[config.mk]
export PLATFORM = ihp-sg13g2
export DESIGN_NAME = ascii_operand_capture
export DESIGN_NICKNAME = d
export VERILOG_FILES = /design/src/rtl/ascii_operand_capture.sv
export SDC_FILE = /design/constraint.sdc
export NUM_CORES = 1
export LEC_CHECK = 0
export ABC_AREA = 0
export BUFFER_PORTS_ARGS = -buffer_cell sg13g2_buf_1
export CORE_AREA = 18 18 92 95
export DETAILED_ROUTE_END_ITERATION = 10
export DIE_AREA = 0 0 110 113
export PLACE_DENSITY = 0.68
export SLEW_MARGIN = 20
export SYNTH_ARGS = -nofsm -noshare
export SYNTH_HDL_FRONTEND = slang
export SYNTH_SLANG_ARGS = --single-unit
[constraint.sdc]
create_clock -name clk -period 1.1 [get_ports clk]
set_clock_uncertainty 0.05 [all_clocks]
set_input_delay 0.055 -clock clk [delete_from_list [all_inputs] [get_ports clk]]
set_output_delay 0.055 -clock clk [all_outputs]
set_load 0.05 [all_outputs]
[src/rtl/ascii_operand_capture.sv]
// Parses "<digits>+<digits>=" from an ASCII char stream into right-aligned packed BCD operands.
// Optional feature: define ASCII_BACKSPACE_EN to give 0x08 backspace editing semantics.
module ascii_operand_capture #(
    parameter int DIGITS = 2
) (
    input  logic                  clk,
    input  logic                  rst,
    input  logic [7:0]            char_in,
    input  logic                  char_valid,
    output logic                  char_ready,
    output logic [4*DIGITS-1:0]   op_a,
    output logic [4*DIGITS-1:0]   op_b,
    output logic                  ops_valid,
    input  logic                  ops_ready,
    output logic                  err
);
    localparam int W  = 4 * DIGITS;
    localparam int CW = $clog2(DIGITS + 1);
    localparam logic [CW-1:0] MAX_CNT = CW'(DIGITS);

    typedef enum logic [1:0] {S_A, S_B, S_OUT, S_ERR} state_t;

    state_t          r_state;
    logic [W-1:0]    r_op_a;
    logic [W-1:0]    r_op_b;
    logic [CW-1:0]   r_cnt_a;
    logic [CW-1:0]   r_cnt_b;
    logic            r_ops_valid;
    logic            r_err;

    logic            w_accept;
    logic            w_is_digit;
    logic            w_is_plus;
    logic            w_is_term;
    logic            w_is_clear;
    logic [W-1:0]    w_push_a;
    logic [W-1:0]    w_push_b;

    assign char_ready = (r_state != S_OUT);
    assign w_accept   = char_valid & char_ready;
    assign w_is_digit = (char_in[7:4] == 4'h3) && (char_in[3:0] <= 4'd9);
    assign w_is_plus  = (char_in == 8'h2B);
    assign w_is_term  = (char_in == 8'h3D) || (char_in == 8'h0D);
    assign w_is_clear = (char_in == 8'h1B);
    // Shift rather than slice so DIGITS=1 elaborates without a negative range.
    assign w_push_a   = (r_op_a << 4) | W'(char_in[3:0]);
    assign w_push_b   = (r_op_b << 4) | W'(char_in[3:0]);

    assign op_a      = r_op_a;
    assign op_b      = r_op_b;
    assign ops_valid = r_ops_valid;
    assign err       = r_err;

    always_ff @(posedge clk or posedge rst) begin
        if (rst) begin
            r_state     <= S_A;
            r_op_a      <= '0;
            r_op_b      <= '0;
            r_cnt_a     <= '0;
            r_cnt_b     <= '0;
            r_ops_valid <= 1'b0;
            r_err       <= 1'b0;
        end else begin
            case (r_state)
                S_A: if (w_accept) begin
                    if (w_is_digit) begin
                        if (r_cnt_a < MAX_CNT) begin
                            r_op_a  <= w_push_a;
                            r_cnt_a <= r_cnt_a + 1'b1;
                        end else begin
                            r_state <= S_ERR;
                            r_err   <= 1'b1;
                        end
                    end else if (w_is_plus && r_cnt_a != '0) begin
                        r_state <= S_B;
                    end else if (w_is_clear) begin
                        r_op_a  <= '0;
                        r_op_b  <= '0;
                        r_cnt_a <= '0;
                        r_cnt_b <= '0;
`ifdef ASCII_BACKSPACE_EN
                    end else if (char_in == 8'h08) begin
                        if (r_cnt_a != '0) begin
                            r_op_a  <= r_op_a >> 4;
                            r_cnt_a <= r_cnt_a - 1'b1;
                        end
`endif
                    end else begin
                        r_state <= S_ERR;
                        r_err   <= 1'b1;
                    end
                end
                S_B: if (w_accept) begin
                    if (w_is_digit) begin
                        if (r_cnt_b < MAX_CNT) begin
                            r_op_b  <= w_push_b;
                            r_cnt_b <= r_cnt_b + 1'b1;
                        end else begin
                            r_state <= S_ERR;
                            r_err   <= 1'b1;
                        end
                    end else if (w_is_term && r_cnt_b != '0) begin
                        r_state     <= S_OUT;
                        r_ops_valid <= 1'b1;
                    end else if (w_is_clear) begin
                        r_state <= S_A;
                        r_op_a  <= '0;
                        r_op_b  <= '0;
                        r_cnt_a <= '0;
                        r_cnt_b <= '0;
`ifdef ASCII_BACKSPACE_EN
                    end else if (char_in == 8'h08) begin
                        // Backspace over an empty B undoes the plus.
                        if (r_cnt_b != '0) begin
                            r_op_b  <= r_op_b >> 4;
                            r_cnt_b <= r_cnt_b - 1'b1;
                        end else begin
                            r_state <= S_A;
                        end
`endif
                    end else begin
                        r_state <= S_ERR;
                        r_err   <= 1'b1;
                    end
                end
                S_OUT: if (r_ops_valid && ops_ready) begin
                    r_state     <= S_A;
                    r_ops_valid <= 1'b0;
                    r_op_a      <= '0;
                    r_op_b      <= '0;
                    r_cnt_a     <= '0;
                    r_cnt_b     <= '0;
                end
                S_ERR: if (w_accept && w_is_clear) begin
                    r_state <= S_A;
                    r_err   <= 1'b0;
                    r_op_a  <= '0;
                    r_op_b  <= '0;
                    r_cnt_a <= '0;
                    r_cnt_b <= '0;
                end
                default: r_state <= S_A;
            endcase
        end
    end
endmodule

## Yosys cells after proc, flatten, opt, wreduce, memory -nomap -nowiden

Index checks and enable logic that the tools add are counted.

| cells by class | value |
|---|---|
| $add $sub $neg | 2 |
| $lt $le $gt $ge | 3 |
| equality and inequality tests | 25 |
| muxes and demuxes | 67 |
| bitwise operators | 3 |
| reduce and logical (&&, ||, !) cells | 16 |

Operators with widths:

| cell | number |
|---|---|
| $mux W8 | 18 |
| $pmux W8 S4 | 2 |
| $mux W2 | 28 |
| $pmux W2 S4 | 3 |
| $reduce_and A8 Y1 | 3 |
| $ne A2 B2 Y1 const B | 10 |
| $ne A3 B3 Y1 const B | 6 |
| $eq A8 B6 Y1 const B | 2 |
| $or A8 B4 Y8 | 2 |
| $mux W1 | 14 |
| $eq A8 B4 Y1 const B | 1 |
| $eq A8 B5 Y1 const B | 1 |
| $reduce_and A7 Y1 | 1 |
| $reduce_bool A2 Y1 | 3 |
| $logic_and A1 B1 Y1 | 5 |
| $reduce_and A5 Y1 | 1 |
| $add A2 B1 Y2 const B | 2 |
| $eq A2 B2 Y1 const B | 2 |
| $eq A4 B2 Y1 const B | 1 |
| $le A4 B4 Y1 const B | 1 |
| $lt A2 B2 Y1 const B | 2 |
| $ne A4 B4 Y1 const B | 1 |
| $pmux W1 S3 | 1 |
| $reduce_bool A3 Y1 | 1 |
| other kinds (5) | 5 |

| word-level totals | value |
|---|---|
| flip-flop bits (word level) | 24 |
| bits of input ports | 12 |
| word-level logic and storage cells | 123 |

## Logic depth before layout (Yosys ltp)

| logic depth | value |
|---|---|
| word-level depth | 7 |
| mapped depth | 8 |

## Worst setup path before layout

Ideal clock, no wire load.

| timing | value |
|---|---|
| path kind | reg2reg |
| start point | register r_state[0] |
| end point | register r_cnt_b[1] |
| data arrival time | 984 ps |
| required time | 931 ps |
| setup slack | -53 ps |
| stages on the path, launching flop included | 7 |
| buffers on the path | 1 |
| clock period less this slack | 1,153 ps |
| cell sequence | dfrbpq_1 > buf_16 > or3_1 > o21ai_1 > a21oi_2 > and3_1 > a21o_1 |

| on the way | value |
|---|---|
| longest elaborated chain between the ends | 5 |

RTL lines:

| element | RTL line | source |
|---|---|---|
| start: declaration | 23 | `state_t r_state;` |
| start signal: assignment | 56 | `r_state <= S_A;` |
| start signal: assignment | 71 | `r_state <= S_ERR;` |
| start signal: assignment | 75 | `r_state <= S_B;` |
| $ne A2 B2 Y1 | 39 | `assign char_ready = (r_state != S_OUT);` |
| $and A1 B1 Y1 | 40 | `assign w_accept = char_valid & char_ready;` |
| $logic_and A1 B1 Y1 | 134 | `S_ERR: if (w_accept && w_is_clear) begin` |
| $ne A2 B2 Y1 (no source line) | - |  |
| $reduce_and A8 Y1 (no source line) | - |  |
| end signal: assignment | 97 | `r_cnt_b <= r_cnt_b + 1'b1;` |
| end: declaration | 27 | `logic [CW-1:0] r_cnt_b;` |

Parallel ways exist; a longest one is shown, timed or not.
A chain may end at the register's enable or synchronous reset.

## Worst setup path after layout

| timing | value |
|---|---|
| start point | register r_cnt_a[1] |
| end point | register r_op_b[2], in the netlist op_b[2] |

| on the way | value |
|---|---|
| longest elaborated chain between the ends | 4 |

RTL lines:

| element | RTL line | source |
|---|---|---|
| start: declaration | 26 | `logic [CW-1:0] r_cnt_a;` |
| start signal: assignment | 69 | `r_cnt_a <= r_cnt_a + 1'b1;` |
| $reduce_bool A2 Y1 | 74 | `end else if (w_is_plus && r_cnt_a != '0) begin` |
| $logic_and A1 B1 Y1 | 74 |  |
| $ne A2 B2 Y1 (no source line) | - |  |
| $reduce_and A8 Y1 (no source line) | - |  |
| end signal: assignment | 96 | `r_op_b <= w_push_b;` |
| end: declaration | 25 | `logic [W-1:0] r_op_b;` |

No other way between the ends.

==> flow_metrics.env <==
export IMPL_p_leak_nw=163
export IMPL_cp_max_fo=6
export IMPL_ant_nets=0
export IMPL_ys_warn_count=1
export IMPL_drv_fanout=0
export IMPL_fin_area_sq_um=3110
export IMPL_final_setup_worst_slack_ns=-0.108
export IMPL_numClockSinks=24
export IMPL_synth_distinct_cells=26
export IMPL_routed_via_density=5.62
export IMPL_clock_path_buffers=2
export IMPL_drtIter0Drc=103
export IMPL_dr_pass1_iters=4
export IMPL_setup_violations=22
export IMPL_hold_viol=0
export IMPL_worstHoldPathType="in2reg"
export IMPL_cts_made_buffers=5
export IMPL_vdd_ir_drop_max_v=0.00441
export IMPL_yosys_top_cells_area="dfrbpq_1, o21ai_1, a21o_1, nand2_1, and2_1"
export IMPL_cts_root_buf="buf_4"
export IMPL_worst_pin_slew_ns=0.230
export IMPL_track_usage=0.0577
export IMPL_grt_start_max_net_pins=9
export IMPL_drv_cap=0
export IMPL_instances_no_fill=235
export IMPL_initial_utilization=0.426
export IMPL_crit_chain="nor2_2 -> or3_1 -> o21ai_1 -> nand2_2 -> nand3_1 -> buf_4 -> a21o_1"
export IMPL_synthCells=145
export IMPL_drcViolationCount=0
export IMPL_clkTransAtPathRegs_ns=0.05
export IMPL_slowest_stage="dfrbpq_2"
export IMPL_post_route_period_util=1.10
export IMPL_wl_metal4_um=315
export IMPL_dp_hpwl_mm=3.84
export IMPL_fin_crit_ns=1.21
export IMPL_cts_tree="built"
export IMPL_dp_cells=217
export IMPL_core_area_sq_um=5550
export IMPL_ctsHtreeMaxLevel=2
export IMPL_avgSynthCellArea_sq_um=16.3
export IMPL_slowest_delay_ns=0.20
export IMPL_num_vias=1320
export IMPL_fill_cells=344
export IMPL_final_setup_tns_ns=-1.48
export IMPL_syn2layout_area_growth_pct=31.4
export IMPL_drv_slew=0
export IMPL_multiInputGateArea_sq_um=1040
export IMPL_grt_pass1_wl_mm=7.92
export IMPL_clock_latency_ns=0.20
export IMPL_dpl_instance_area_sq_um=2850
export IMPL_cp_end_kind="flip-flop"
export IMPL_regArea_sq_um=1180
export IMPL_cp_start_kind="flip-flop"
export IMPL_die_y_um=113
export IMPL_wl_per_cell_um=21.1
export IMPL_synth_top_area_frac=0.497
export IMPL_crit_type="reg2reg"
export IMPL_fp_dieW_um=110
export IMPL_wirelength_mm=4.96
export IMPL_overflow=0
export IMPL_n_antenna_cell=0
export IMPL_grt_pass1_vias=1350
export IMPL_netlist_area_sq_um=2360
export IMPL_numPortBuffers=30
export IMPL_p_per_area_nw_per_um2=574
export IMPL_synth_top_area_cell="dfrbpq_1"
export IMPL_critical_path_required_ns=1.13
export IMPL_syn_nets=157
export IMPL_dieArea_sq_um=12400
export IMPL_ys_seq_area_frac=0.497
export IMPL_final_core_util=0.559
export IMPL_wl_metal3_mm=2.00
export IMPL_antenna_found_initial=0
export IMPL_place_gp_congestion=0.519
export IMPL_whs_ns=0.0716
export IMPL_nets=246
export IMPL_crit_arrival_ns=1.24
export IMPL_status="finished with violations"
export IMPL_ys_ff_latch=24
export IMPL_drive_gt1_frac=0.187
export IMPL_rsz0062_at_grt="yes"
export IMPL_rows=20
export IMPL_max_slew_margin=0.908
export IMPL_violations="setup timing"
export IMPL_timing_fmax_mhz=828
export IMPL_wl_metal2_mm=2.64
export IMPL_pin_count=31
export IMPL_well_tap_count=0
## where the power goes
part           internal [mW]  switching, mW
clock                  0.198          0.196
combinational         0.0834          0.117
sequential              1.18        0.00684
## sequential cells by signal, indices dropped and copies added, names as in the netlist
name	count
err	1
op_a	8
op_b	8
ops_valid	1
r_cnt_a	2
r_cnt_b	2
r_state	2
## cell usage after synthesis (all sizes together)
master and number:
a21o 10, a21oi 4, a221oi 1, a22oi 1, and2 10, and3 2
buf 5, dfrbpq 24, inv 16, mux2 1, nand2 17, nand2b 3
nand3 2, nand4 3, nor2 11, nor2b 4, nor3 1, nor4 3
o21ai 21, or2 3, or3 3
## cell type report
cell class | count | area share
Clock buffer | 8 | 0.0304
Multi-Input combinational cell | 100 | 0.334
Inverter | 16 | 0.0280
Sequential cell | 24 | 0.381
Timing Repair Buffer | 87 | 0.227
## layout by cell type (no fill, tap or decap)
master and count:
buf_1 75, o21ai_1 21, dfrbpq_1 20, inv_1 16
and2_1 10, nand2_2 10, a21o_1 10, buf_2 10
buf_4 8, nand2_1 7, nor2_1 7, nor2_2 4
nor2b_1 4, dfrbpq_2 4, nand2b_1 3, or3_1 3
or2_1 3, nor4_2 3, a21oi_2 3, nand4_1 3
nand3_1 2, and3_1 2, buf_8 2, nor3_1 1
a22oi_1 1, a221oi_1 1, mux2_1 1, a21oi_1 1
## through the flow
| step | worst slack [ns] | power (mW) |
|---|---|---|
| after floorplan | -0.0184 | 1.33 |
| after global placement | -0.163 | 1.37 |
| after detailed placement | -0.190 | 1.38 |
| after CTS | -0.0966 | 1.78 |
| after global routing | -0.168 | 1.85 |
| final | -0.108 | 1.78 |
## worst max-delay path, delay by kind of cell, from the launching register on
family	cells	cell delay (ns)
flip-flops	1	0.20
AO/OA/AOI/OAI	2	0.31
AND/OR/NAND/NOR	4	0.41
buffers and inverters	1	0.13
## final timing paths
path | start | endpoint | slack (ns) | cells after the start
worst max-delay path | r_cnt_a[1] | op_b[2] | -0.11 | 7
worst min-delay path | char_in[0] | op_a[0] | 0.07 | 4
worst max register to register | r_cnt_a[1] | op_b[2] | -0.11 | 7
worst min register to register | err | err | 0.23 | 2
max in group asynchronous | rst | op_b[2] | 0.62 | 3
min in group asynchronous | rst | op_b[7] | 0.17 | 2
## cells by family (layout without fill, tap and decap cells)
| family | after synthesis | in the layout | synth area share |
|---|---|---|---|
| and+or+nand+nor | 62 | 62 | 0.239 |
| AOI/OAI and AO/OA | 37 | 37 | 0.167 |
| DFF | 24 | 24 | 0.497 |
| buffers and inverters | 21 | 111 | 0.0883 |
| muxes | 1 | 1 | 0.00767 |
## routing by layer
layer | global-route usage | share of wire
Metal5 | 0 | 0
Metal4 | 0.00324 | 0.064
Metal3 | 0.0846 | 0.40
Metal2 | 0.154 | 0.53
## timing repair
item                       4_1_cts  5_1_grt
setup endpoints to repair       21       25
hold buffers                     0        0
pin swaps                       20       13
resized for setup               13       14
setup buffers                   10        5
Note: power is estimated with default switching activity, not from simulation.
